## src/rtl/dm_block_mover.sv

```systemverilog
// Block COPY/FILL engine that owns the 32x8 data memory port while a job runs.
// Define DM_MOVER_CSUM_EN to add the csum output (byte sum of everything written).
module dm_block_mover #(
  parameter int unsigned AW = 5,
  parameter int unsigned DW = 8
) (
  input  logic          clk,
  input  logic          rst,
  input  logic          start,
  input  logic          op,
  input  logic [AW-1:0] src,
  input  logic [AW-1:0] dst,
  input  logic [AW:0]   len,
  input  logic [DW-1:0] fill_val,
  output logic          busy,
  output logic          done,
  output logic          mem_rd,
  output logic          mem_wr,
  output logic [AW-1:0] mem_abus,
  output logic [DW-1:0] mem_wdata,
  input  logic [DW-1:0] mem_rdata
`ifdef DM_MOVER_CSUM_EN
  ,
  output logic [DW-1:0] csum
`endif
);

  typedef enum logic [2:0] {
    StIdle,
    StRd,
    StRdCap,
    StWr,
    StWrRel,
    StDone
  } state_e;

  state_e        state;
  logic          op_q;
  logic [AW-1:0] src_q;
  logic [AW-1:0] dst_q;
  logic [AW:0]   len_q;
  logic [DW-1:0] fill_q;
  logic [AW:0]   idx_q;
  logic [AW:0]   idx_inc;

  // One bit wider than an address so that i+1 can reach a full-memory length.
  assign idx_inc = idx_q + {{AW{1'b0}}, 1'b1};

  always_ff @(posedge clk) begin
    if (rst) begin
      state     <= StIdle;
      busy      <= 1'b0;
      done      <= 1'b0;
      mem_rd    <= 1'b0;
      mem_wr    <= 1'b0;
      mem_abus  <= '0;
      mem_wdata <= '0;
      op_q      <= 1'b0;
      src_q     <= '0;
      dst_q     <= '0;
      len_q     <= '0;
      fill_q    <= '0;
      idx_q     <= '0;
`ifdef DM_MOVER_CSUM_EN
      csum      <= '0;
`endif
    end else begin
      done <= 1'b0;
      unique case (state)
        StIdle: begin
          if (start) begin
            op_q   <= op;
            src_q  <= src;
            dst_q  <= dst;
            len_q  <= len;
            fill_q <= fill_val;
            idx_q  <= '0;
            busy   <= 1'b1;
`ifdef DM_MOVER_CSUM_EN
            csum   <= '0;
`endif
            if (len == '0) begin
              state <= StDone;
              done  <= 1'b1;
            end else if (op) begin
              state     <= StWr;
              mem_wr    <= 1'b1;
              mem_abus  <= dst;
              mem_wdata <= fill_val;
            end else begin
              state    <= StRd;
              mem_rd   <= 1'b1;
              mem_abus <= src;
            end
          end
        end
        StRd: begin
          state <= StRdCap;
        end
        StRdCap: begin
          // mem_wdata doubles as the read-capture buffer for COPY.
          state     <= StWr;
          mem_rd    <= 1'b0;
          mem_wr    <= 1'b1;
          mem_abus  <= dst_q + idx_q[AW-1:0];
          mem_wdata <= mem_rdata;
        end
        StWr: begin
          state  <= StWrRel;
          mem_wr <= 1'b0;
`ifdef DM_MOVER_CSUM_EN
          csum   <= csum + mem_wdata;
`endif
        end
        StWrRel: begin
          idx_q <= idx_inc;
          if (idx_inc == len_q) begin
            state <= StDone;
            done  <= 1'b1;
          end else if (op_q) begin
            state     <= StWr;
            mem_wr    <= 1'b1;
            mem_abus  <= dst_q + idx_inc[AW-1:0];
            mem_wdata <= fill_q;
          end else begin
            state    <= StRd;
            mem_rd   <= 1'b1;
            mem_abus <= src_q + idx_inc[AW-1:0];
          end
        end
        StDone: begin
          state <= StIdle;
          busy  <= 1'b0;
        end
        default: begin
          state  <= StIdle;
          busy   <= 1'b0;
          mem_rd <= 1'b0;
          mem_wr <= 1'b0;
        end
      endcase
    end
  end

endmodule

```

## config.mk

```make
export PLATFORM = asap7
export DESIGN_NAME = dm_block_mover
export DESIGN_NICKNAME = d
export VERILOG_FILES = /design/src/rtl/dm_block_mover.sv
export SDC_FILE = /design/constraint.sdc
export NUM_CORES = 1
export LEC_CHECK = 0
export ABC_AREA = 1
export BUFFER_PORTS_ARGS = -buffer_cell BUFx3_ASAP7_75t_R
export CAP_MARGIN = 10
export CORE_MARGIN = 2
export CORE_UTILIZATION = 33
export CORNER = TC
export CTS_BUF_LIST = BUFx16f_ASAP7_75t_R
export CTS_CLUSTER_DIAMETER = 40
export DETAILED_ROUTE_END_ITERATION = 7
export GPL_TIMING_DRIVEN = 0
export SYNTH_ARGS = -nofsm -noshare
export SYNTH_HDL_FRONTEND = slang
export SYNTH_SLANG_ARGS = --single-unit
```

## constraint.sdc

```tcl
# times in ps, capacitances in fF
create_clock -name clk -period 460 [get_ports clk]
set_clock_uncertainty 15 [all_clocks]
set_input_delay 46 -clock clk [delete_from_list [all_inputs] [get_ports clk]]
set_output_delay 46 -clock clk [all_outputs]
set_load 5 [all_outputs]
```

## asap7_excerpts/config.mk

```make
# Excerpt of asap7/config.mk
# The design's config.mk overrides what is set with ?=.
export DONT_USE_CELLS          = *x1p*_ASAP7* *xp*_ASAP7*
export DONT_USE_CELLS          += SDF* ICG*
export IO_PLACER_H             ?= M4
export IO_PLACER_V             ?= M5
export PLACE_DENSITY ?= 0.60
export MIN_ROUTING_LAYER       ?= M2
export MIN_CLK_ROUTING_LAYER   ?= M4
export MAX_ROUTING_LAYER       ?= M7
```

## asap7_excerpts/tech.lef

```lef
# Excerpt of asap7/lef/asap7_tech_1x_201209.lef
LAYER M2
  TYPE ROUTING ;
  DIRECTION HORIZONTAL ;
  WIDTH 0.018 ;
  PITCH 0.045 0.036 ;
END M2
LAYER M3
  TYPE ROUTING ;
  DIRECTION VERTICAL ;
  PITCH 0.036 ;
  WIDTH 0.018 ;
END M3
LAYER M4
  TYPE ROUTING ;
  DIRECTION HORIZONTAL ;
  PITCH 0.048 ;
  WIDTH 0.024 ;
END M4
LAYER M5
  TYPE ROUTING ;
  DIRECTION VERTICAL ;
  PITCH 0.048 ;
  WIDTH 0.024 ;
END M5
LAYER M6
  TYPE ROUTING ;
  DIRECTION HORIZONTAL ;
  PITCH 0.064 ;
  WIDTH 0.032 ;
END M6
LAYER M7
  TYPE ROUTING ;
  DIRECTION VERTICAL ;
  PITCH 0.064 ;
  WIDTH 0.032 ;
  TYPE ROUTING ;
  DIRECTION VERTICAL ;
END M7
# Excerpt of asap7/lef/asap7sc7p5t_28_R_1x_220121a.lef
SITE asap7sc7p5t
  CLASS CORE ;
  SIZE 0.054 BY 0.270 ;
END asap7sc7p5t
```

## asap7_excerpts/setRC.tcl

```tcl
# Excerpt of asap7/setRC.tcl
# kohm/um and fF/um, for estimates until the routed wires are extracted.
set_layer_rc -layer M2 -resistance 4.62311E-02 -capacitance 1.84542E-01
set_layer_rc -layer M3 -resistance 3.63251E-02 -capacitance 1.53955E-01
set_layer_rc -layer M4 -resistance 2.03083E-02 -capacitance 1.89434E-01
set_layer_rc -layer M5 -resistance 1.93005E-02 -capacitance 1.71593E-01
set_layer_rc -layer M6 -resistance 1.18619E-02 -capacitance 1.76146E-01
set_layer_rc -layer M7 -resistance 1.25311E-02 -capacitance 1.47030E-01
set_wire_rc -signal -resistance 3.23151E-02 -capacitance 1.73323E-01
set_wire_rc -clock -resistance 5.13971E-02 -capacitance 1.44549E-01
```

## asap7_excerpts/cells.lib

```liberty
/* An excerpt, not the whole library; the values are those that the flow read. Cells: for some kinds
   of gate, the type with the most instances after synthesis (run 1). It also covers part of the
   worst setup path after layout (run 1). Delay tables are given for some arcs of that path. Where
   several tables fit an arc's edges, the slowest sets its delay; tables that set no delay on this
   path are left out. Units and nominal conditions, the same in each file, are given once. Other
   cells, attributes and tables are omitted. */
/* asap7/lib/NLDM/asap7sc7p5t_AO_RVT_TT_nldm_211120.lib.gz */
library (asap7sc7p5t_AO_RVT_TT_nldm_211120) {
  delay_model : table_lookup;
  capacitive_load_unit (1,ff);
  leakage_power_unit : "1pW";
  time_unit : "1ps";
  voltage_unit : "1V";
  input_threshold_pct_fall : 50;
  input_threshold_pct_rise : 50;
  nom_temperature : 25;
  nom_voltage : 0.7;
  output_threshold_pct_fall : 50;
  output_threshold_pct_rise : 50;
  slew_lower_threshold_pct_fall : 10;
  slew_lower_threshold_pct_rise : 10;
  slew_upper_threshold_pct_fall : 90;
  slew_upper_threshold_pct_rise : 90;
  operating_conditions (PVT_0P7V_25C) {
    process : 1;
    temperature : 25;
    voltage : 0.7;
  }
  lu_table_template (delay_template_7x7_x1) {
    variable_1 : input_net_transition;
    variable_2 : total_output_net_capacitance;
  }
  cell (AO221x1_ASAP7_75t_R) {
    area : 0.1458;
    pin (Y) {
      direction : output;
      function : "(A1 * A2) + (B1 * B2) + (C)";
      timing () {
        related_pin : "B2";
        timing_sense : positive_unate;
        timing_type : combinational;
        when : "(A1 * !A2 * B1 * !C)";
        cell_fall (delay_template_7x7_x1) {
          index_1 ("5, 10, 20, 40, 80, 160, 320");
          index_2 ("0.72, 1.44, 2.88, 5.76, 11.52, 23.04, 46.08");
          values ( \
            "27.4815, 31.0842, 37.031, 47.3504, 66.5063, 103.988, 178.705", \
            "28.7274, 32.323, 38.2752, 48.5892, 67.7418, 105.237, 179.954", \
            "31.5795, 35.1808, 41.1322, 51.4441, 70.6053, 108.109, 182.826", \
            "37.4511, 41.0643, 47.0071, 57.3157, 76.4783, 113.978, 188.697", \
            "46.1815, 49.9456, 56.0255, 66.5687, 85.921, 123.458, 198.176", \
            "58.1104, 62.0602, 68.2256, 78.9749, 98.3479, 136.295, 211.041", \
            "74.079, 78.5137, 85.2404, 96.1473, 115.476, 153.167, 228.291" \
          );
        }
      }
    }
    pin (A1) {
      direction : input;
      capacitance : 0.47191;
    }
    pin (A2) {
      direction : input;
      capacitance : 0.437606;
    }
    pin (B1) {
      direction : input;
      capacitance : 0.517836;
    }
    pin (B2) {
      direction : input;
      capacitance : 0.484954;
    }
    pin (C) {
      direction : input;
      capacitance : 0.481658;
    }
  }
}
/* asap7/lib/NLDM/asap7sc7p5t_INVBUF_RVT_TT_nldm_220122.lib.gz */
library (asap7sc7p5t_INVBUF_RVT_TT_nldm_211120) {
  cell (INVx1_ASAP7_75t_R) {
    area : 0.04374;
    leakage_power () {
      value : 51.1588;
    }
    pin (Y) {
      direction : output;
      function : "!A";
    }
    pin (A) {
      direction : input;
      capacitance : 0.619928;
    }
  }
}
/* asap7/lib/NLDM/asap7sc7p5t_OA_RVT_TT_nldm_211120.lib.gz */
library (asap7sc7p5t_OA_RVT_TT_nldm_211120) {
  cell (OA21x2_ASAP7_75t_R) {
    area : 0.10206;
    leakage_power () {
      value : 177.822;
    }
    pin (Y) {
      direction : output;
      function : "(A1 * B) + (A2 * B)";
    }
    pin (A1) {
      direction : input;
      capacitance : 0.554684;
    }
    pin (A2) {
      direction : input;
      capacitance : 0.584891;
    }
    pin (B) {
      direction : input;
      capacitance : 0.572654;
    }
  }
}
/* asap7/lib/NLDM/asap7sc7p5t_SEQ_RVT_TT_nldm_220123.lib */
library (asap7sc7p5t_SEQ_RVT_TT_nldm_220123) {
  lu_table_template (delay_template_7x7) {
    variable_1 : input_net_transition;
    variable_2 : total_output_net_capacitance;
  }
  cell (DFFHQNx1_ASAP7_75t_R) {
    area : 0.2916;
    leakage_power () {
      value : 229.737;
    }
    pin (QN) {
      direction : output;
      function : "IQN";
      timing () {
        related_pin : "CLK";
        timing_sense : non_unate;
        timing_type : rising_edge;
        cell_fall (delay_template_7x7) {
          index_1 ("5, 10, 20, 40, 80, 160, 320");
          index_2 ("0.72, 1.44, 2.88, 5.76, 11.52, 23.04, 46.08");
          values ( \
            "45.3965, 50.6291, 58.9449, 71.3712, 92.0028, 130.155, 205.035", \
            "47.1353, 52.3665, 60.6831, 73.1098, 93.7363, 131.906, 206.78", \
            "50.4067, 55.6394, 63.9543, 76.3841, 97.0178, 135.181, 210.049", \
            "56.0443, 61.2689, 69.5821, 82.014, 102.663, 140.816, 215.688", \
            "63.7522, 69.0054, 77.3232, 89.7627, 110.403, 148.556, 223.446", \
            "74.2208, 79.4393, 87.7537, 100.194, 120.85, 159.017, 233.905", \
            "88.24, 93.4425, 101.744, 114.199, 134.848, 173.039, 247.907" \
          );
        }
      }
    }
    pin (CLK) {
      direction : input;
      capacitance : 0.474736;
    }
    pin (D) {
      direction : input;
      capacitance : 0.558822;
    }
    ff (IQN,IQNN) {
      clocked_on : "CLK";
      next_state : "!D";
    }
  }
}
/* asap7/lib/NLDM/asap7sc7p5t_SIMPLE_RVT_TT_nldm_211120.lib.gz */
library (asap7sc7p5t_SIMPLE_RVT_TT_nldm_211120) {
  lu_table_template (delay_template_7x7_x1) {
    variable_1 : input_net_transition;
    variable_2 : total_output_net_capacitance;
  }
  cell (NAND2x1_ASAP7_75t_R) {
    area : 0.08748;
    leakage_power () {
      value : 91.2355;
    }
    pin (Y) {
      direction : output;
      function : "(!A) + (!B)";
    }
    pin (A) {
      direction : input;
      capacitance : 0.990183;
    }
    pin (B) {
      direction : input;
      capacitance : 0.990331;
    }
  }
  cell (NAND3x1_ASAP7_75t_R) {
    area : 0.16038;
    pin (Y) {
      direction : output;
      function : "(!A) + (!B) + (!C)";
      timing () {
        related_pin : "C";
        timing_sense : negative_unate;
        timing_type : combinational;
        cell_rise (delay_template_7x7_x1) {
          index_1 ("5, 10, 20, 40, 80, 160, 320");
          index_2 ("0.72, 1.44, 2.88, 5.76, 11.52, 23.04, 46.08");
          values ( \
            "14.3308, 17.3499, 23.2327, 34.827, 57.7719, 103.452, 194.66", \
            "15.9856, 19.0814, 24.9986, 36.5961, 59.5413, 105.156, 196.358", \
            "19.6811, 22.6392, 28.6298, 40.2917, 63.1723, 108.762, 199.952", \
            "26.6235, 30.1082, 36.1532, 47.869, 70.7125, 116.105, 207.285", \
            "36.7988, 41.532, 49.5741, 63.0494, 86.2338, 131.619, 222.094", \
            "51.4997, 57.6009, 69.02, 86.9376, 115.85, 161.586, 252.405", \
            "73.8388, 82.1923, 96.8506, 121.216, 160.537, 220.187, 313.753" \
          );
        }
      }
    }
    pin (A) {
      direction : input;
      capacitance : 1.29358;
    }
    pin (B) {
      direction : input;
      capacitance : 1.26033;
    }
    pin (C) {
      direction : input;
      capacitance : 1.208;
    }
  }
}
```

# ---- After elaboration in Yosys (flattened, before gate mapping)
# Cells that the tools add are included.
dict set report totals {
  regBits 51
  in_bits 36
  output_inout_bits 17
  word_cells 85
}
dict set report classes {
  n_addsub 4
  eq_ne 13
  muxes 38
  n_bitwise 3
  reduce_logical 14
}
# cell n
set ops {}
lappend ops {{8-bit two-way mux} 5}
lappend ops {{5-bit two-way mux} 5}
lappend ops {{8-bit one-hot mux with 3 select lines} 1}
lappend ops {{6-bit AND reduction} 3}
lappend ops {{5-bit adder} 3}
lappend ops {{3-bit one-hot mux with 5 select lines} 1}
lappend ops {{5-bit one-hot mux with 3 select lines} 1}
lappend ops {{1-bit two-way mux} 14}
lappend ops {{2-bit inequality test, second input constant} 7}
lappend ops {{6-bit one-hot mux with 2 select lines} 1}
lappend ops {{3-bit two-way mux} 3}
lappend ops {{6-bit by 1-bit adder with 6-bit output, second input constant} 1}
lappend ops {{3-bit by 2-bit equality test with 1-bit output, second input constant} 2}
lappend ops {{3-bit equality test, second input constant} 2}
lappend ops {{6-bit equality test} 1}
lappend ops {{6-bit logical NOT} 1}
lappend ops {{6-bit two-way mux} 1}
lappend ops {{2-bit AND reduction} 3}
lappend ops {{2-bit two-way mux} 2}
lappend ops {{1-bit one-hot mux with 2 select lines} 2}
lappend ops {{1-bit one-hot mux with 4 select lines} 1}
lappend ops {{4-bit AND reduction} 1}
lappend ops {{4-bit OR reduction} 1}
lappend ops {{3-bit by 1-bit equality test with 1-bit output, second input constant} 1}
lappend ops {{7 further kinds} 9}

# ---- Longest topological paths before layout
# Gate-level depths: netlist (run 1).
dict set report logic_depth {
  ltp_word 5
  ltp_mapped 13
  ltp_nobuf 12
}

# ---- Least setup slack after synthesis (run 1)
# Ideal clock, no wire load.
dict set report synth_path {
  path_kind {flip-flop to flip-flop}
  startpoint {register idx_q[2]}
  endpoint {register mem_wr}
  t_arrival_ps 304.1
  path_slack_ps 119.4
  path_stages_with_launch 11
  path_buffers 1
  period_less_slack_ps 340.6
  cell_sequence {DFFHQNx1 -> BUFx4f -> NOR3x2 -> AOI21x1 -> NOR2x2 -> XOR2x1 -> NOR2x2 -> NAND2x2 -> OAI21x1 -> OAI21x1 -> AOI21x1}
}
dict set report synth_between {
  elab_chain_cells 4
}
# item line_no
set synth_rtl {}
lappend synth_rtl {{start: declaration} 43} ;# logic [AW:0] idx_q;
lappend synth_rtl {{start signal: assignment} 116} ;# idx_q <= idx_inc;
lappend synth_rtl {{6-bit by 1-bit adder with 6-bit output} 47} ;# assign idx_inc = idx_q + {{AW{1'b0}}, 1'b1};
lappend synth_rtl {{6-bit equality test} 117} ;# if (idx_inc == len_q) begin
lappend synth_rtl {{2-bit inequality test (no line)} --}
lappend synth_rtl {{6-bit AND reduction (no line)} --}
lappend synth_rtl {{end signal: assignment} 55} ;# mem_wr <= 1'b0;
lappend synth_rtl {{end signal: assignment} 110} ;# mem_wr <= 1'b0;
lappend synth_rtl {{end signal: assignment} 122} ;# mem_wr <= 1'b1;
lappend synth_rtl {{end: declaration} 18} ;# output logic mem_wr,
# Every way passes these cells.
# A chain may end at the register's enable or synchronous reset.

# ---- Worst setup path in the final report (run 1)
dict set report layout_path {
  startpoint {register state[2]}
  endpoint {register mem_wdata[0]}
}
dict set report layout_between {
  elab_chain_cells 3
  elab_cells_between_ends 11
}
# item line_no
set layout_rtl {}
lappend layout_rtl {{start: declaration} 37} ;# state_e state;
lappend layout_rtl {{start signal: assignment} 51} ;# state <= StIdle;
lappend layout_rtl {{start signal: assignment} 83} ;# state <= StDone;
lappend layout_rtl {{start signal: assignment} 86} ;# state <= StWr;
lappend layout_rtl {{3-bit equality test (tied with other cells)} 69} ;# unique case (state)
lappend layout_rtl {{2-bit inequality test (no line) / 3-bit nonzero test (equally long branches)} --}
lappend layout_rtl {{6-bit AND reduction (no line)} --}
lappend layout_rtl {{end signal: assignment} 89} ;# mem_wdata <= fill_val;
lappend layout_rtl {{end signal: assignment} 106} ;# mem_wdata <= mem_rdata;
lappend layout_rtl {{end signal: assignment} 124} ;# mem_wdata <= fill_q;
lappend layout_rtl {{end: declaration} 20} ;# output logic [DW-1:0] mem_wdata,
# Several ways; a longest one is shown, not always the timed one.

# ---- Use of the excerpt's cells after synthesis (run 1)
# lib_cell n total_area_um2
set synth_cell_usage {}
lappend synth_cell_usage {INVx1 64 2.799}
lappend synth_cell_usage {DFFHQNx1 51 14.872}
lappend synth_cell_usage {OA21x2 36 3.674}
lappend synth_cell_usage {NAND2x1 27 2.362}
lappend synth_cell_usage {NAND3x1 13 2.085}
lappend synth_cell_usage {AO221x1 12 1.750}
lappend synth_cell_usage {{types not in the excerpt (28)} 211 23.343}
lappend synth_cell_usage {{all cells} 414 50.884}

# ---- Cell delays on the worst setup path of the routed design (run 1)
# Extracted parasitics: loads include the wires, and delays are computed at the effective capacitance, not at the whole load.
dict set report layout_path_start {
  path_kind {flip-flop to flip-flop}
  launch_clock_arrival_ps 42.9
}
# lib_cell arc edge_in_out wire_delay_in_ps input_slew_ps fanout output_load_fF cell_delay_ps t_out_ps
set layout_arcs {}
lappend layout_arcs {DFFHQNx1 {CLK to QN} {rise to fall} 0.0 14.0 8 5.62 73.5 116.4}
lappend layout_arcs {INVx1 {A to Y} {fall to rise} 0.6 53.9 9 7.64 52.2 169.2}
lappend layout_arcs {AND3x1 {A to Y} {rise to rise} 0.5 77.3 1 0.55 36.2 205.8}
lappend layout_arcs {BUFx2 {A to Y} {rise to rise} 0.0 12.7 10 8.33 33.7 239.5}
lappend layout_arcs {NOR2x1 {A to Y} {rise to fall} 1.0 42.3 4 2.66 27.6 268.2}
lappend layout_arcs {BUFx2 {A to Y} {fall to fall} 0.2 30.5 10 7.58 38.2 306.6}
lappend layout_arcs {AO221x1 {B2 to Y} {fall to fall} 0.7 31.8 1 1.67 39.5 346.8}
lappend layout_arcs {NAND3x1 {C to Y} {fall to rise} 0.3 19.1 1 1.17 21.2 368.3}
lappend layout_arcs {AOI21x1 {A2 to Y} {rise to fall} 0.2 35.7 1 0.62 12.8 381.3}
dict set report layout_path_end {
  t_arrival_ps 381.3
  required_time_ps 481.7
  path_slack_ps 100.3
}

==> results.yml, run 1 <==
routing:
  via_count: 3632
  drc_errors: 0
  post_drt_wl_per_cell_um: 2.08
  detail_route.vias_per_cell: 6.45
  wirelength_um: 1170
  first_pass_iters: 3
  dr.first_iter.drc_count: 74
  antenna_left: 0
floorplanning:
  dieArea_sq_um: 270
  core-area_sq_um: 150
  fp.dieH_um: 16.4
  start_util_pct: 34.0
  dieWidth_um: 16.4
  num_io_pins: 53
  rows: 45
clocking:
  cts_inserted_buffers: 5
  clk_latency_ps: 43
  clkTransAtPathRegs_ps: 16
  cts_hold_buf: 0
  tritoncts: "done"
  h-tree-depth: 2
  clock-sinks: 51
  clock_path_buffers: 2
  cts_setup_buffers: 0
  clockRootBuffer: "BUFx16f"
  ctsResizeCount: 0
synth:
  ys_warn_count: 1
  syn_area_per_cell_sq_um: 0.123
  ys_ff_latch: 51
  postSynthCellCount: 414
  yosysSeqAreaShare_pct: 29.2
  syn_area_sq_um: 50.9
  syn-num-nets: 454
  synth_cell_types: 34
cells_and_area:
  num_antenna_cells: 0
  fin_cells: 563
  design_area_sq_um: 60.1
  syn_to_final_growth_pct: 18.0
  nNetsFinal: 512
  layout-drive-gt1-share_pct: 37.6
place:
  port-buffer-count: 51
  globalplace.congestion: 0.579
  placed_cells: 555
  dpl.hpwl_um: 921
  place_area_sq_um: 58.0
global_routing:
  grt_pass1_wl_um: 1840
  first_global_vias: 3421
  grt_max_degree: 17
  grt_usage_pct: 5.49
  overflow: 0
timing:
  hold_viol: 0
  worstMarginPinSlew_ps: 113
  slew_viol_final: 0
  fin_hold_ws_ps: 10.2
  setup_viol: 0
  grt_setup_unrepaired: "no"
  fmax_mhz: 2780
  relSlewSlack_pct: 64.6
  fin_crit_sh_pct: 78.2
  min_period_ps: 360
  setup-tns-final_ps: 0
pwr:
  p_total_uw: 519
  p_per_area_nw_per_um2: 8640
  leakage_uw: 0.0535
  peakVddDrop_mv: 2.51
min_path:
  hold_path_end: "fill_q[1]$_SDFFE_PP0P_"
  holdCritStartpoint: "fill_val[1]"
  holdPathStages: 2
  hold_class: "primary input to register"
critical_path:
  setup.worst_path.end_class: "register"
  r2r-end: "mem_wdata[0]$_SDFFE_PP0P_"
  r2r_slack_ps: 100
  cp.arrival_ps: 381
  r2r-start: "state[2]$_SDFFE_PP0P_"
  crit_fanout: 10
  start_kind: "register"
  crit_type: "register to register"
  r2r_cells: 8
  required_ps: 482
status:
  status: "completed"
job:
  max_cap_violations: 0
[cells in the mapped netlist, drive strengths merged]
cell    number  area, sq um
AND3        20         1.75
AO221       12         1.75
NAND2       30         2.80
FA           4        0.816
OAI21       29         3.38
OA21        36         3.67
XOR2        12         1.95
NAND3       14         2.38
BUF         24         2.38
AO21        19         1.66
AOI22        1        0.146
OR3          3        0.262
INV         69         3.09
OR2          1       0.0875
AND2        17         1.49
AOI211       1        0.175
AND4         1        0.102
XNOR2        3        0.496
AOI21       22         2.57
AO32         5        0.583
DFFHQN      51         14.9
MAJ          1        0.131
OA211       11         1.28
NOR3         1        0.292
NOR2        27         2.77
[critical path, stage by stage (launching register included)]
cell,delay (ps)
DFFHQNx1,73
INVx1,52
AND3x1,36
BUFx2,34
NOR2x1,28
BUFx2,38
AO221x1,39
NAND3x1,21
AOI21x1,13
[state kept, by name, indices dropped and copies added (netlist names), 3 cells and up]
register,flops
len_q,6
state,3
mem_abus,5
mem_wdata,8
dst_q,5
fill_q,8
idx_q,6
src_q,5
[stage by stage]
step                      utilization, %  setup WS, ps
final                               40.1           100
after floorplan                        -           119
after detailed placement            38.8          95.6
after CTS                           40.1          95.9
after global placement              38.8          96.4
after global routing                40.1          82.0
[routing by layer]
layer,vias up,track usage (%),wire length (um)
M6,0,0,0
M7,-,0,0
M3,171,10.2,533
M1,1473,-,-
M4,41,1.41,90
M2,1947,13.0,491
M5,0,2.25,54
[cells in the final DEF (no fill, tap or decap), types with 3 or more instances in the layout]
cell and count:
XOR2x2 10, FAx1 4, NAND2x1 27, BUFx16f 6, AND3x1 20, OR3x1 3, BUFx3 51, OA211x2 11
BUFx4f 4, BUFx2 17, OAI21x1 29, AOI21x1 22, DFFHQNx1 51, OA21x2 36, AO32x1 5, NOR2x1 20
NOR2x2 7, NAND3x1 13, INVx2 6, INVx1 64, AO21x1 19, AO221x1 12, NAND2x2 3, AND2x2 17
[cell families after synthesis]
family	count (synthesis)	synth area share, %
AOI/OAI and AO/OA	136	29.9
xor gates and xnor gates	15	4.81
adders and majority gates	5	1.86
buffers and inverters	93	10.7
DFF	51	29.2
and+or+nand+nor	114	23.4
[where the power goes]
group / internal, uW / switching [uW]
clock network: 91.9 / 54.8
logic: 87.9 / 112
registers: 161 / 10.4
total: 341 / 177
[worst max-delay path by stage]
| stage | startpoint | end | slack, ps | depth (start not counted) |
|---|---|---|---|---|
| global route | idx_q[2]$_SDFFE_PP0P_ | mem_wdata[1]$_SDFFE_PP0P_ | 82 | 10 |
| global placement | idx_q[2]$_SDFFE_PP0P_ | mem_wdata[3]$_SDFFE_PP0P_ | 96 | 10 |
| detailed placement | idx_q[2]$_SDFFE_PP0P_ | mem_wdata[1]$_SDFFE_PP0P_ | 96 | 10 |
| CTS | idx_q[2]$_SDFFE_PP0P_ | mem_wdata[1]$_SDFFE_PP0P_ | 96 | 10 |
| finish | state[2]$_SDFFE_PP0P_ | mem_wdata[0]$_SDFFE_PP0P_ | 100 | 8 |
| floorplan | idx_q[2]$_SDFFE_PP0P_ | mem_wr$_SDFFE_PP0P_ | 119 | 10 |
[layout make-up]
type                    instances  area [sq um]
fillers                       763          89.5
clock buffers                   6          1.92
clock inverters                 2         0.160
inverters                      69          3.09
plain buffers                  24          2.38
multi-input cells             270          30.5
flip-flops and latches         51          14.9
repair buffers                 51          4.46
well taps                      90          2.62
No activity file was read; power rests on OpenSTA's default activity.
==> run 2: changes to the inputs <==
==> constraint.sdc (replaced) <==
# times in ps, capacitances in fF
create_clock -name clk -period 300 [get_ports clk]
set_clock_uncertainty 15 [all_clocks]
set_input_delay 30 -clock clk [delete_from_list [all_inputs] [get_ports clk]]
set_output_delay 30 -clock clk [all_outputs]
set_load 5 [all_outputs]
==> results.yml, run 2 (same netlist as run 1, synthesis figures left out) <==
status:
  status: "complete, but fails checks"
  violations: "negative setup slack"
routing:
  dr_wl_m4_um: 109
  route.m3.wl_um: 565
  post_drt_wl_per_cell_um: 2.00
  antenna_left: 0
  wirelength_um: 1190
  via_count: 3864
  wl_m2_um: 473
  drc_errors: 0
  dr.first_iter.drc_count: 137
  first_pass_iters: 4
  detail_route.vias_per_cell: 6.49
place:
  placed_cells: 555
  port-buffer-count: 51
  globalplace.congestion: 0.577
  dpl.hpwl_um: 919
critical_path:
  cp.arrival_ps: 361
  required_ps: 322
  r2r-start: "state[2]$_SDFFE_PP0P_"
  start_kind: "register"
  crit_type: "register to register"
  crit_fanout: 10
  r2r-end: "mem_wdata[1]$_SDFFE_PP0P_"
  setup.worst_path.end_class: "register"
  r2r_cells: 8
  r2r_slack_ps: -39
global_routing:
  grt_usage_pct: 5.43
  overflow: 0
  first_global_vias: 3599
  use_m2_pct: 12.5
  grtUsagem3_pct: 10.7
  grt_pass1_wl_um: 1850
  grt_max_degree: 18
  use_m4_pct: 1.56
  grt_busiest_layer: "M2"
clocking:
  clkTransAtPathRegs_ps: 14
  clockRootBuffer: "BUFx16f"
  tritoncts: "done"
  cts_inserted_buffers: 5
  h-tree-depth: 2
  clk_latency_ps: 43
  clock_path_buffers: 2
  clock-sinks: 51
cells_and_area:
  final_common_cell: "BUFx3"
  layout-drive-gt1-share_pct: 43.6
  num_antenna_cells: 0
  nNetsFinal: 544
  finish.utilization_pct: 42.4
  layout_common_cells: "BUFx3 (68), INVx1 (57), DFFHQNx1 (49), OA21x2 (36), OAI21x1 (29)"
  fin_cells: 595
  top_regs: "fill_q (8), mem_wdata (8)"
  syn_to_final_growth_pct: 24.5
timing:
  fin_ws_ps: -38.9
  grt_setup_unrepaired: "yes"
  relSlewSlack_pct: 65.0
  fmax_mhz: 2950
  worstMarginPinSlew_ps: 112
  slew_viol_final: 0
  fin_crit_sh_pct: 113
  min_period_ps: 339
  hold_viol: 0
  setup_viol: 18
  setup-tns-final_ps: -605
floorplanning:
  num_io_pins: 53
  rows: 45
  dieArea_sq_um: 270
  fp.dieH_um: 16.4
  start_util_pct: 34.0
  dieWidth_um: 16.4
  core-area_sq_um: 150
job:
  max_cap_violations: 0
pwr:
  leakage_uw: 0.0595
  p_total_uw: 833
  p_per_area_nw_per_um2: 13100
  peakVddDrop_mv: 3.72
min_path:
  holdPathStages: 2
  hold_class: "primary input to register"
  holdCritStartpoint: "dst[2]"
  hold_path_end: "dst_q[2]$_SDFFE_PP0P_"
[run 2: cell count changes in the layout (fill, tap and decap cells not counted), moves of 5 or more]
cell and delta:
BUFx3 +17, BUFx2 +11, INVx1 -7, BUFx6f +6
INVx2 +5
[run 2: routing by layer]
metal  part of all wire [%]  vias up
M7                        0        -
M6                        0        0
M2                       40     2084
M4                      9.2       37
M3                       48      205
M1                        -     1538
M5                      3.4        0
[run 2: repair_timing]
| action | 4_1_cts | 5_1_grt |
|---|---|---|
| setup buffers | 12 | 5 |
| resized for setup | 12 | 6 |
| cloned | 0 | 0 |
| setup endpoints to repair | 32 | 24 |
| pin swaps | 7 | 9 |
| hold buffers | 15 | 0 |
| endpoints found under the hold margin | 15 | 0 |
[run 2: area by class of cell]
class | count | area, sq um
tap | 90 | 2.62
sequential | 51 | 14.9
timing repair buffer | 83 | 7.16
clock inverter | 1 | 0.117
multi-input combinational | 270 | 30.6
inverter | 69 | 3.21
clock buffer | 7 | 2.25
fill | 790 | 86.2
buffer | 24 | 2.55
[run 2: power breakdown]
| part | total [uW] | switching (uW) | internal, uW |
|---|---|---|---|
| sequential | 264 | 16.0 | 248 |
| clock | 250 | 86.8 | 163 |
| combinational | 319 | 175 | 144 |
| total | 833 | 278 | 555 |
[run 2: worst max-delay path by stage]
stage                               start                        end  slack [ps]
floorplan           idx_q[0]$_SDFFE_PP0P_        mem_wr$_SDFFE_PP0P_         -38
global placement    idx_q[2]$_SDFFE_PP0P_  mem_wdata[0]$_SDFFE_PP0P_         -60
detailed placement  idx_q[1]$_SDFFE_PP0P_  mem_wdata[6]$_SDFFE_PP0P_         -62
CTS                 idx_q[0]$_SDFFE_PP0P_   mem_abus[4]$_SDFFE_PP0P_         -43
global route        idx_q[1]$_SDFFE_PP0P_  mem_wdata[5]$_SDFFE_PP0P_         -51
finish              state[2]$_SDFFE_PP0P_  mem_wdata[1]$_SDFFE_PP0P_         -39
[run 2: critical path, stage by stage (launching register included)]
cell and delay, ps:
DFFHQNx2 76, INVx2 32, AND3x1 31, BUFx2 34
NOR2x1 28, BUFx2 39, AO221x1 41, NAND3x1 22
AOI21x1 13
[run 2: through the flow]
stage | setup slack [ps] | hold WS, ps | instance area (sq um)
6_report | -38.9 | 4.02 | 63.4
5_1_grt | -51.1 | 2.70 | 63.4
4_1_cts | -43.1 | 2.83 | 62.7
3_5_place_dp | -62.0 | 42.2 | 58.0
3_3_place_gp | -59.9 | 42.1 | 58.0
2_1_floorplan | -37.7 | 25.8 | 50.9
==> run 3: changes to the inputs <==
--- a/config.mk
+++ b/config.mk
@@ -8,7 +8,6 @@
 export ABC_AREA = 1
 export BUFFER_PORTS_ARGS = -buffer_cell BUFx3_ASAP7_75t_R
 export CAP_MARGIN = 10
-export CORE_MARGIN = 2
 export CORE_UTILIZATION = 33
 export CORNER = TC
 export CTS_BUF_LIST = BUFx16f_ASAP7_75t_R
==> results.yml, run 3 (same netlist as run 1, synthesis figures left out) <==
clocking:
  clkTransAtPathRegs_ps: 12
  clock_path_buffers: 2
  cts_inserted_buffers: 5
  h-tree-depth: 2
  clock-sinks: 51
  clockRootBuffer: "BUFx16f"
  tritoncts: "done"
  clk_latency_ps: 42
critical_path:
  crit_chain: "INVx2 -> AND3x1 -> BUFx2 -> NOR2x1 -> BUFx2 -> AO221x1 -> NAND3x1 -> AOI21x1"
  start_kind: "register"
  slowest_delay_ps: 76
  cp_num_buf_inv: 3
  cp.arrival_ps: 357
  cp_common_cell: "BUFx2"
  required_ps: 321
  critPathTopFamily: "buffers and inverters"
  crit_fanout: 10
  setup.worst_path.end_class: "register"
  crit_slowest_cell: "DFFHQNx2"
  crit_type: "register to register"
place:
  dpl.hpwl_um: 872
  post-place-ws_ps: -61.6
  placed_cells: 555
  place_area_sq_um: 58.0
  globalplace.congestion: 0.554
  port-buffer-count: 51
timing:
  fin_ws_ps: -36.9
  hold_viol: 0
  setup-tns-final_ps: -567
  relSlewSlack_pct: 74.9
  setup_viol: 19
  grt_setup_unrepaired: "yes"
  fin_crit_sh_pct: 112
  fin_hold_ws_ps: 4.48
  slew_viol_final: 0
  fmax_mhz: 2970
  worstMarginPinSlew_ps: 80.4
  min_period_ps: 337
floorplanning:
  fp.dieH_um: 14.4
  rows: 45
  dieWidth_um: 14.4
  core-area_sq_um: 150
  dieArea_sq_um: 208
  num_io_pins: 53
  start_util_pct: 33.9
cells_and_area:
  fin_cells: 595
  layout_common_cells: "BUFx3 (68), INVx1 (56), DFFHQNx1 (49), OA21x2 (36), OAI21x1 (29)"
  num_antenna_cells: 0
  final_common_cell: "BUFx3"
  syn_to_final_growth_pct: 24.2
  top_regs: "fill_q (8), mem_wdata (8)"
  design_area_sq_um: 63.2
  nNetsFinal: 544
  fillCellCount: 788
  layout-drive-gt1-share_pct: 44.2
global_routing:
  grt_pass1_wl_um: 1800
  use_m4_pct: 1.65
  grt_usage_pct: 6.78
  grt_busiest_layer: "M2"
  first_global_vias: 3617
  grt_max_degree: 17
  grtUsagem3_pct: 12.7
  use_m2_pct: 16.7
  overflow: 0
status:
  status: "complete, but fails checks"
  violations: "negative setup slack"
routing:
  wirelength_um: 1140
  post_drt_wl_per_cell_um: 1.91
  detail_route.vias_per_cell: 6.45
  drc_errors: 0
  antenna_left: 0
  dr.first_iter.drc_count: 72
  first_pass_iters: 3
  via_count: 3839
pwr:
  peakVddDrop_mv: 4.13
  p_per_area_nw_per_um2: 12800
  leakage_uw: 0.0590
min_path:
  hold_class: "primary input to register"
job:
  max_cap_violations: 0
## run 3: power by group
part           internal [uW]  switching, uW
registers                248           15.3
logic                    146            177
clock network            141           81.7
total                    534            274
## run 3: repair_timing
action,4_1_cts,5_1_grt
hold buffers,15,0
resized for setup,16,5
endpoints found under the setup margin,32,42
endpoints found under the hold margin,15,0
pin swaps,15,8
setup buffers,13,4
## run 3: final timing paths
check / start / end / slack [ps] / cells past startpoint
setup / recovery: state[2]$_SDFFE_PP0P_ / mem_wdata[2]$_SDFFE_PP0P_ / -37 / 8
setup reg to reg: state[2]$_SDFFE_PP0P_ / mem_wdata[2]$_SDFFE_PP0P_ / -37 / 8
hold reg to reg: mem_abus[2]$_SDFFE_PP0P_ / mem_abus[2]$_SDFFE_PP0P_ / 49 / 3
hold / removal: rst / mem_wdata[6]$_SDFFE_PP0P_ / 4 / 2
## run 3: metrics by stage
stage                     utilization [%]  total power, uW
after floorplan                         -              520
after global placement               38.6              574
after detailed placement             38.6              576
after CTS                            41.7              809
after global routing                 42.1              833
final                                42.1              808
## run 3: routing by layer
metal | part of all wire, % | wire length, um
M2 | 43 | 488
M4 | 7.9 | 90
M6 | 0 | 0
M3 | 46 | 521
M7 | 0 | 0
M5 | 3.3 | 37
## run 3: layout make-up
cell class / count / area, sq um / share of cell area [%]
buffer: 24 / 2.55 / 4.04
clock buffer: 6 / 1.92 / 3.04
clock inverter: 2 / 0.146 / 0.231
inverter: 69 / 3.22 / 5.10
multi-input combinational: 270 / 30.7 / 48.5
sequential: 51 / 14.9 / 23.6
tap: 90 / 2.62 / 4.15
timing repair buffer: 83 / 7.16 / 11.3
